File: src/rtl/prog_counter.sv
// -----------------------------------------------------------------------------
// prog_counter
//   Program counter. It can increment, jump and (optionally) call and return
//   through a small LIFO return stack. One operation runs per rising edge,
//   chosen in this priority order:
//     ret > call > load > inc > hold
//   A request that loses arbitration is dropped, not held over.
//
// Configuration macro:
//   PC_RET_STACK_EN  defined   -> the return stack is built, with stack flags
//                                 and the sticky error flag.
//                    undefined -> there is no stack. call_en acts as a jump,
//                                 ret_en and clr_err are ignored, and the
//                                 flags are tied to full=0, empty=1, err=0.
//
// Parameters:
//   WIDTH      counter / address width in bits (>= 2)
//   DEPTH      number of return-stack entries (>= 1)
//   RESET_VAL  value loaded into count on reset
//
// Ports:
//   clk        single clock; all state changes on the rising edge
//   reset      asynchronous reset, active low
//   inc_en     count <= count + 1 (wraps modulo 2^WIDTH)
//   load_en    jump: count <= load_val
//   load_val   target for a jump or call
//   call_en    push count+1, then count <= load_val
//   ret_en     pop the top of the stack into count
//   clr_err    synchronous clear of stk_err (an error on the same edge wins)
//   count      current program counter (registered)
//   stk_full   stack holds DEPTH entries (registered)
//   stk_empty  stack holds 0 entries (registered)
//   stk_err    sticky flag for overflow or underflow (registered)
//   wrap       one-cycle pulse after an increment from all-ones to zero
// -----------------------------------------------------------------------------
module prog_counter #(
  parameter int WIDTH     = 4,
  parameter int DEPTH     = 4,
  parameter int RESET_VAL = 0
) (
  input  logic             clk,
  input  logic             reset,
  input  logic             inc_en,
  input  logic             load_en,
  input  logic [WIDTH-1:0] load_val,
  input  logic             call_en,
  input  logic             ret_en,
  input  logic             clr_err,
  output logic [WIDTH-1:0] count,
  output logic             stk_full,
  output logic             stk_empty,
  output logic             stk_err,
  output logic             wrap
);

  logic [WIDTH-1:0] count_d;
  logic             wrap_d;

`ifdef PC_RET_STACK_EN

  // The occupancy counter must be able to hold 0..DEPTH inclusive.
  localparam int OCC_W = $clog2(DEPTH + 1);

  logic [OCC_W-1:0] occ_q;
  logic [OCC_W-1:0] occ_d;
  logic             full_d;
  logic             empty_d;
  logic             err_d;
  logic             push;
  logic [WIDTH-1:0] push_val;
  logic [WIDTH-1:0] top_val;
  logic [WIDTH-1:0] stack_mem [DEPTH];

  // Entry i sits on top of the stack when occupancy equals i+1.
  always_comb begin
    top_val = '0;
    for (int i = 0; i < DEPTH; i++) begin
      if (OCC_W'(i + 1) == occ_q) top_val = stack_mem[i];
    end
  end

  assign push_val = count + WIDTH'(1);

  // NOTE: every signal written here gets a default first. A path that
  //       leaves a signal unassigned would infer a latch.
  always_comb begin
    count_d = count;
    wrap_d  = 1'b0;
    occ_d   = occ_q;
    err_d   = stk_err;
    push    = 1'b0;

    // The clear is applied first so that an error raised later on the
    // same edge overrides it.
    if (clr_err) err_d = 1'b0;

    if (ret_en) begin
      // A call on the same edge is discarded completely.
      if (occ_q != '0) begin
        count_d = top_val;
        occ_d   = occ_q - OCC_W'(1);
      end else begin
        err_d = 1'b1;
      end
    end else if (call_en) begin
      if (occ_q != OCC_W'(DEPTH)) begin
        push    = 1'b1;
        count_d = load_val;
        occ_d   = occ_q + OCC_W'(1);
      end else begin
        err_d = 1'b1;
      end
    end else if (load_en) begin
      count_d = load_val;
    end else if (inc_en) begin
      count_d = count + WIDTH'(1);
      wrap_d  = &count;
    end

    full_d  = (occ_d == OCC_W'(DEPTH));
    empty_d = (occ_d == '0);
  end

  // NOTE: sequential state uses non-blocking assignments. All flops then
  //       update together from values sampled before the edge.
  always_ff @(posedge clk or negedge reset) begin
    if (!reset) begin
      count     <= WIDTH'(RESET_VAL);
      wrap      <= 1'b0;
      occ_q     <= '0;
      stk_full  <= 1'b0;
      stk_empty <= 1'b1;
      stk_err   <= 1'b0;
    end else begin
      count     <= count_d;
      wrap      <= wrap_d;
      occ_q     <= occ_d;
      stk_full  <= full_d;
      stk_empty <= empty_d;
      stk_err   <= err_d;
    end
  end

  // NOTE: the stack storage has no reset. An entry is only read after it has
  //       been pushed, so its contents while empty do not matter.
  always_ff @(posedge clk) begin
    for (int i = 0; i < DEPTH; i++) begin
      if (push && (OCC_W'(i) == occ_q)) stack_mem[i] <= push_val;
    end
  end

`else

  // Without the stack a call is just a jump. ret_en and clr_err have no effect.
  always_comb begin
    count_d = count;
    wrap_d  = 1'b0;
    if (call_en || load_en) begin
      count_d = load_val;
    end else if (inc_en) begin
      count_d = count + WIDTH'(1);
      wrap_d  = &count;
    end
  end

  always_ff @(posedge clk or negedge reset) begin
    if (!reset) begin
      count <= WIDTH'(RESET_VAL);
      wrap  <= 1'b0;
    end else begin
      count <= count_d;
      wrap  <= wrap_d;
    end
  end

  assign stk_full  = 1'b0;
  assign stk_empty = 1'b1;
  assign stk_err   = 1'b0;

  logic unused_stack_inputs;
  assign unused_stack_inputs = &{1'b0, ret_en, clr_err};

`endif

endmodule

File: config.mk
export PLATFORM = ihp-sg13g2
export DESIGN_NAME = prog_counter
export DESIGN_NICKNAME = d
export VERILOG_FILES = /design/src/rtl/prog_counter.sv
export SDC_FILE = /design/constraint.sdc
export NUM_CORES = 1
export LEC_CHECK = 0
export BUFFER_PORTS_ARGS = -buffer_cell sg13g2_buf_2
export CORE_AREA = 18 18 81 84
export CTS_CLUSTER_DIAMETER = 60
export CTS_CLUSTER_SIZE = 8
export DETAILED_ROUTE_END_ITERATION = 10
export DIE_AREA = 0 0 99 102
export PLACE_DENSITY_LB_ADDON = 0.15
export SYNTH_ARGS = -nofsm -noshare
export SYNTH_HDL_FRONTEND = slang
export SYNTH_SLANG_ARGS = --single-unit
File: constraint.sdc
create_clock -name clk -period 2 [get_ports clk]
set_clock_uncertainty 0.2 [all_clocks]
set_input_delay 0.3 -clock clk [delete_from_list [all_inputs] [get_ports clk]]
set_output_delay 0.3 -clock clk [all_outputs]
set_load 0.02 [all_outputs]
==> flow_summary.yaml, run 1 <==
global_route:
  grt_max_degree: 9
  grt.overflow.total: 0
  antenna_found_initial: 0
  grt_util_all_layers: 0.0165
  grt_pass1_vias: 243
  grt_pass1_wl_um: 1580
clocking:
  cts_buffers: 3
  cts_hold_buf: 0
  path_clk_slew_ns: 0.04
  htree_levels: 1
  cts_resized: 0
  cts_tree: "done"
  ctsLongestPathBuffers: 2
  clock-root-buffer: "buf_2"
  cts_sinks: 5
  clock_latency_ns: 0.14
  cts_setup_buffers: 0
synth:
  yosysWarnings: 1
  ys_types: 12
  synth-seq-area-share: 0.536
  synthSimpleGateAreaFrac: 0.179
  synth-compound-area-share: 0.0794
  synthesis.area_um2: 457
  muxShareOfSynthArea: 0
  avgSynthCellArea_um2: 16.3
  synth_xor_xnor_area_share: 0.127
  synth_comb_area_leader: "simple AND/OR/NAND/NOR gates"
  ys_seq_elements: 5
  postSynthCellCount: 28
sta:
  fin_ws_ns: 0.993
  fin_crit_sh: 0.504
  clock.fmax_mhz: 993
  setup_viol: 0
  drv_fanout: 0
  period_minus_slack_ns: 1.01
  tightest_slew_ns: 0.146
  rsz0062_at_grt: "no"
  worst_hold_slack_ns: 0.0961
  maxSlewHeadroom: 0.942
  slew_viol_final: 0
  fin_tns_setup_ns: 0
  hold_viol_final: 0
route:
  wl_um: 1050
  drtAntennaViolNets: 0
  routed_via_density: 4.68
  drt_iter0_drc: 15
  wl_per_cell_um: 23.8
  drc_errors: 0
  first_pass_iters: 2
  dr_total_vias: 206
critical_path:
  cp_num_buf_inv: 1
  critPathMaxFanout: 5
  worstPathArrival_ns: 0.51
  max_stage_delay_ns: 0.23
  crit_end: "count[0]"
  cp-start-kind: "flip-flop"
  r2r_slack_ns: 1.06
  cpLargestDelayFamily: "flip-flops"
  r2r_cells: 3
  worstPathRequired_ns: 1.50
  r2r-end: "count[3]"
  critical_path_class: "reg -> out"
  cp-end-kind: "output pin"
  path_depth: 1
  cpMaxStageDelayCell: "dfrbpq_1"
  crit_path_start: "count[0]"
  r2r_start: "count[0]"
  crit_chain: "buf_2"
die:
  die_w_um: 99
  die-area_um2: 10100
  num_io_pins: 19
  nWellTaps: 0
  die_y_um: 102
  core_region_area_um2: 4010
  start_util: 0.114
  std_cell_rows: 17
pwr:
  vdd_drop_max_mv: 2.58
  power_density_nw_per_um2: 392
  leakage_nw: 212
placement:
  place_ws_ns: 0.921
  gp_congestion: 0.492
  hpwlAfterDp_um: 853
  port_buffers: 13
job:
  maxCapViolations: 0
run_status:
  status: "complete, no violations"
final_layout:
  finalNetCount: 56
  final_common_cell: "buf_2"
  final_cell_mix: "buf_2, nor2_1, dfrbpq_1"
  drive_gt1_frac: 0.386
  diodes: 0
  area_growth_pct: 31.3
  n_fill_cell: 310
min_path:
  whs_path_depth: 2
  hold_class: "reg -> reg"
routing by layer:
metal   vias up  GRT usage  wire [µm]
Metal2       85     0.0320        495
Metal5        -          0          0
Metal4        0          0          0
Metal1      121          -          -
Metal3        0     0.0334        550
flip-flops by register name, summed over array words and instances, names as in the netlist:
| signal | cells |
|---|---|
| wrap | 1 |
| count | 4 |
cell families after synthesis:
kind of cell	count (synthesis)
DFF	5
and+or+nand+nor	10
other	2
AOI/OAI and AO/OA	4
xor gates and xnor gates	4
buffers and inverters	3
power breakdown:
part | internal [mW] | total, mW | switching (mW)
sequential | 0.141 | 0.146 | 0.00516
clock | 0.0309 | 0.0565 | 0.0254
combinational | 0.0146 | 0.0324 | 0.0178
metrics by stage:
| stage | cells | instance area [µm²] | power, mW | utilization |
|---|---|---|---|---|
| after floorplan | 29 | 464 | 0.165 | - |
| after global placement | 40 | 568 | 0.180 | 0.142 |
| after detailed placement | 40 | 568 | 0.180 | 0.142 |
| after CTS | 44 | 601 | 0.236 | 0.150 |
| after global routing | 44 | 601 | 0.247 | 0.150 |
| final | 44 | 601 | 0.235 | 0.150 |
worst min path at each step:
| stage | start | to | slack (ns) |
|---|---|---|---|
| after CTS | count[3] | wrap | 0.10 |
| after detailed placement | count[3] | wrap | 0.09 |
| after floorplan | count[3] | wrap | 0.13 |
| final | count[3] | wrap | 0.1 |
| after global placement | count[3] | wrap | 0.09 |
| after global routing | load_val[1] | count[1] | 0.12 |
final cells by class:
type,instances,area [µm²],area share
timing repair buffer,14,125,0.208
tie,3,21.8,0.0363
clock inverter,1,5.44,0.00906
multi-input combinational,18,176,0.293
clock buffer,3,27.2,0.0453
sequential,5,245,0.408
synthesized netlist by cell type:
master    n  share of area
tielo     1          0.016
nor2_1    5          0.079
nand3_1   1          0.020
xor2_1    3          0.095
nand2_1   2          0.032
dfrbpq_1  5           0.54
nand4_1   1          0.024
a21oi_1   4          0.079
nor2_2    1          0.024
xnor2_1   1          0.032
buf_1     3          0.048
tiehi     1          0.016
worst register-to-register path, delay by kind of cell (launching register included):
family,cells,stage delay (ns)
XOR/XNOR,1,0.13
flip-flops,1,0.23
AO/OA/AOI/OAI,1,0.08
AND/OR/NAND/NOR,1,0.17
(Power assumes the default switching activity.)
==> run 2, diff against run 1 <==
- ABC_AREA: unset -> 1
- clock period: 2 -> 0.8 ns (I/O delays scaled with it)
==> run 2 against run 1 <==
Net effect:
- the flow now finishes with violations (negative hold slack, negative setup slack)
- synthesized area grew 15%
- non-clock buffer count grew 10
- sequential share of layout area shrank 9.3 points
- worst setup slack lost 1.0 ns
- largest cell class unchanged
- power grew to 2.7 times the previous value
- wire length grew 18%
- cell area grew 34%
- worst hold slack lost 0.11 ns
- via count grew 35%
- die area is the same
- register-to-register slack lost 1.1 ns
==> flow_summary.yaml, run 2 <==
die:
  die-area_um2: 10100
  core_region_area_um2: 4010
  num_io_pins: 19
  die_w_um: 99
  start_util: 0.131
  die_y_um: 102
  std_cell_rows: 17
  nWellTaps: 0
sta:
  fin_tns_setup_ns: -0.0940
  period_minus_slack_ns: 0.835
  setup_viol: 5
  worst_hold_slack_ns: -0.0123
  tightest_slew_ns: 0.109
  clock.fmax_mhz: 1200
  maxSlewHeadroom: 0.956
  fin_crit_sh: 1.04
  slew_viol_final: 0
  rsz0062_at_grt: "yes"
  fin_ws_ns: -0.0350
  hold_viol_final: 2
  drv_fanout: 0
route:
  wl_um: 1230
  drc_errors: 0
  routed_via_density: 4.41
  drtAntennaViolNets: 0
  wl_per_cell_um: 19.5
  drt_iter0_drc: 6
  first_pass_iters: 2
  dr_total_vias: 278
synth:
  yosysWarnings: 1
  synth_most_common_cell: "nand2_1"
  avgSynthCellArea_um2: 14.2
  synth.area.top_cells: "dfrbpq_1, nand2_1, nand3_1, a21oi_1, nor2b_1"
  synth_common_cells: "nand2_1, dfrbpq_1, nand3_1"
  synth-seq-area-share: 0.467
  synth_top_cell_area_share: 0.467
  ys.flop_type: "dfrbpq_1"
  yosysTopAreaCell: "dfrbpq_1"
  ys_seq_elements: 5
  synthesis.area_um2: 524
  postSynthCellCount: 37
  ys_types: 16
final_layout:
  seq_area_um2: 252
  largest_reg_flops: 4
  n_fill_cell: 297
  final_common_cell: "buf_2"
  multi_input_area_um2: 230
  regMostFlops: "count"
  drive_gt1_frac: 0.397
  reg_top3: "count: 4 flops, wrap: 1 flops"
  area_growth_pct: 52.9
  diodes: 0
  fin_area_um2: 802
  fin_util: 0.200
  finalNetCount: 75
  final_cell_mix: "buf_2, buf_1, nand2_1"
critical_path:
  cp-start-kind: "flip-flop"
  critical_path_class: "reg -> reg"
  cpLargestDelayFamily: "flip-flops"
  cpMaxStageDelayCell: "dfrbpq_2"
  max_stage_delay_ns: 0.22
  cp-end-kind: "flip-flop"
  worstPathArrival_ns: 0.66
  cp_num_buf_inv: 1
  crit_chain: "buf_1 > xor2_1 > nand2_1 > nand3_1"
  critPathMaxFanout: 6
  worstPathRequired_ns: 0.62
global_route:
  grt_util_all_layers: 0.0186
  grt_max_degree: 7
  grt_pass1_vias: 310
  antenna_found_initial: 0
  grt_pass1_wl_um: 1920
  grt.overflow.total: 0
pwr:
  power_density_nw_per_um2: 801
  p_seq_frac: 0.589
  clkPwrFrac: 0.215
  leakage_nw: 204
  switchingPower_mw: 0.130
  switching_share: 0.203
  internal_power_mw: 0.511
  pwr-share-comb: 0.196
  vdd_drop_max_mv: 0.829
min_path:
  hold_class: "in -> reg"
clocking:
  cts_tree: "done"
  path_clk_slew_ns: 0.03
  htree_levels: 1
  clock-root-buffer: "buf_2"
  ctsLongestPathBuffers: 2
  cts_sinks: 5
  cts_buffers: 3
  clock_latency_ns: 0.14
placement:
  gp_congestion: 0.470
  hpwlAfterDp_um: 971
  place_ws_ns: -0.0705
  port_buffers: 13
  post_dp_cell_area_um2: 670
job:
  maxCapViolations: 0
run_status:
  violations: "negative hold slack, negative setup slack"
  status: "complete, but fails checks"
## run 2: cells by family (layout without fill, tap and decap cells)
logic type	after synthesis	after routing	synth area share
AOI/OAI and AO/OA	3	3	0.0519
buffers and inverters	5	30	0.0657
other	2	3	0.0277
and+or+nand+nor	21	21	0.360
xor gates and xnor gates	1	1	0.0277
DFF	5	5	0.467
## run 2: final cells by class
type	instances	area share
repair buffers	24	0.314
multi-input cells	25	0.287
flip-flops and latches	5	0.314
tie cells	3	0.0271
clock buffers	3	0.0339
inverters	2	0.0158
clock inverters	1	0.00679
## run 2: what timing repair did
action	in CTS	in global routing
setup buffers	1	4
gates resized for setup	5	0
endpoints found under the hold margin	7	0
pin swaps	4	1
endpoints found under the setup margin	4	8
hold buffers	1	0
## run 2: metrics by stage
step / std cells / power [mW]
2_1_floorplan: 38 / 0.429
3_3_place_gp: 53 / 0.473
3_5_place_dp: 53 / 0.473
4_1_cts: 59 / 0.642
5_1_grt: 63 / 0.677
6_report: 63 / 0.642
## run 2: metal layers
metal / GRT usage / vias up / wire length [µm]
Metal3: 0.0312 / 0 / 585
Metal4: 0 / 0 / 0
Metal1: - / 167 / -
Metal5: 0 / - / 0
Metal2: 0.0442 / 111 / 643
## run 2: final timing paths
| check | from | end | slack, ns | cells after the start |
|---|---|---|---|---|
| min in group asynchronous | reset | count[3] | 0.35 | 2 |
| max | count[1] | count[1] | -0.04 | 4 |
| min | load_val[0] | count[0] | -0.01 | 3 |
| min reg2reg | count[1] | count[1] | 0.15 | 2 |
| max in group asynchronous | reset | count[0] | 0.02 | 2 |
| max reg2reg | count[1] | count[1] | -0.04 | 4 |
## run 2: power by group through the flow
stage                     sequential, mW  combinational [mW]  clock (mW)
final                              0.378               0.126       0.138
after CTS                          0.381               0.118       0.143
after global routing               0.382               0.136       0.158
after detailed placement           0.381              0.0923           0
after global placement             0.381              0.0923           0
after floorplan                    0.387              0.0419           0
## run 2: tightest hold or removal path: stages
cell and delay [ns]:
buf_2 0.05, nand2_1 0.05, nand3_1 0.05
==> run 3, diff against run 2 <==
- REMOVE_ABC_BUFFERS: unset -> 1
==> run 3 against run 2 <==
Net effect:
- the run still ends with negative hold slack, negative setup slack unresolved
- cell area is 13% higher
- die area stayed put
- sequential cell count unchanged
- combinational power grew 39%
==> flow_summary.yaml, run 3 (synthesis gave the netlist of run 2 again) <==
run_status:
  status: "complete, but fails checks"
  violations: "negative hold slack, negative setup slack"
die:
  start_util: 0.131
  std_cell_rows: 17
  core_region_area_um2: 4010
  die_w_um: 99
  nWellTaps: 0
  num_io_pins: 19
  die_y_um: 102
  die-area_um2: 10100
sta:
  drv_fanout: 0
  slew_viol_final: 0
  fin_ws_ns: -0.0498
  tightest_slew_ns: 0.115
  maxSlewHeadroom: 0.954
  hold_viol_final: 2
  worst_hold_slack_ns: -0.0190
  rsz0062_at_grt: "yes"
  clock.fmax_mhz: 1180
  fin_crit_sh: 1.06
  setup_viol: 7
  period_minus_slack_ns: 0.850
placement:
  place_ws_ns: -0.0735
  port_buffers: 13
  gp_congestion: 0.490
  hpwlAfterDp_um: 995
  place_inst: 56
min_path:
  hold_class: "in -> reg"
  whs_path_depth: 3
route:
  dr_total_vias: 290
  drt_iter0_drc: 9
  wl_um: 1280
  wl_per_cell_um: 19.4
  first_pass_iters: 3
  routed_via_density: 4.39
  drc_errors: 0
  drtAntennaViolNets: 0
final_layout:
  area_growth_pct: 72.7
  reg_top3: "count: 4 flops, wrap: 1 flops"
  drive_gt1_frac: 0.455
  diodes: 0
  final_cell_mix: "buf_2, nand2_1, buf_8"
  fin_cells: 66
  largest_reg_flops: 4
  finalNetCount: 78
  regMostFlops: "count"
  final_common_cell: "buf_2"
critical_path:
  worstPathArrival_ns: 0.53
  cp-start-kind: "flip-flop"
  cp_num_buf_inv: 2
  cpMaxStageDelayCell: "dfrbpq_2"
  cpLargestDelayFamily: "flip-flops"
  crit_chain: "buf_2 > buf_8"
  max_stage_delay_ns: 0.22
  critPathMaxFanout: 5
  path_depth: 2
  critical_path_class: "reg -> out"
  r2r_slack_ns: -0.04
  worstPathRequired_ns: 0.48
  r2r_cells: 4
  cp-end-kind: "output pin"
global_route:
  grt.overflow.total: 0
  grt_max_degree: 6
  grt_pass1_vias: 353
  grt_util_all_layers: 0.0201
  antenna_found_initial: 0
  grt_pass1_wl_um: 2080
clocking:
  cts_sinks: 5
  clock-root-buffer: "buf_2"
  htree_levels: 1
  clock_latency_ns: 0.14
  cts_tree: "done"
  cts_hold_buf: 1
  path_clk_slew_ns: 0.04
  ctsLongestPathBuffers: 2
  cts_buffers: 3
pwr:
  vdd_drop_max_mv: 1.84
  power_density_nw_per_um2: 764
  leakage_nw: 198
job:
  maxCapViolations: 0
run 3: worst paths after layout:
kind / start / endpoint
min in group asynchronous: reset / count[1]
max: count[0] / count[0]
max reg2reg: count[1] / count[2]
min: load_val[1] / count[1]
max in group asynchronous: reset / count[2]
min reg2reg: count[2] / wrap
run 3: final cells by class:
cell class,count,area (µm²)
multi-input combinational,25,230
sequential,5,252
clock inverter,1,5.44
clock buffer,3,27.2
inverter,2,12.7
timing repair buffer,27,356
tie,3,21.8
fill,297,3100
run 3: where the power goes:
group	internal (mW)	switching [mW]
Clock	0.0771	0.0600
Sequential	0.362	0.0177
Combinational	0.114	0.0615
run 3: per-stage QoR:
| step | power [mW] | util | hold WS [ns] | TNS (ns) | area, µm² |
|---|---|---|---|---|---|
| 2_1_floorplan | 0.421 | - | 0.0170 | -0.0992 | 510 |
| 3_3_place_gp | 0.475 | 0.171 | 0.129 | -0.268 | 686 |
| 3_5_place_dp | 0.474 | 0.171 | 0.125 | -0.245 | 686 |
| 4_1_cts | 0.658 | 0.207 | -0.0239 | -0.142 | 829 |
| 5_1_grt | 0.729 | 0.226 | -0.0270 | -0.496 | 905 |
| 6_report | 0.692 | 0.226 | -0.0190 | -0.217 | 905 |
run 3: worst min-delay path, stage by stage:
cell	delay, ns
buf_2	0.06
nand2_1	0.04
nand3_1	0.07
run 3: layer usage:
metal,wire length (µm),up-vias,share of wire,track usage
Metal5,0,-,0,0
Metal2,614,117,0.48,0.0428
Metal3,663,0,0.52,0.0379
Metal4,0,0,0,0
Metal1,-,173,-,-
run 3: what timing repair did:
item                       4_1_cts  5_1_grt
hold endpoints to repair         7        2
setup buffers                    5        0
pin swaps                        2        6
resized for setup               10        7
setup endpoints to repair        8        9
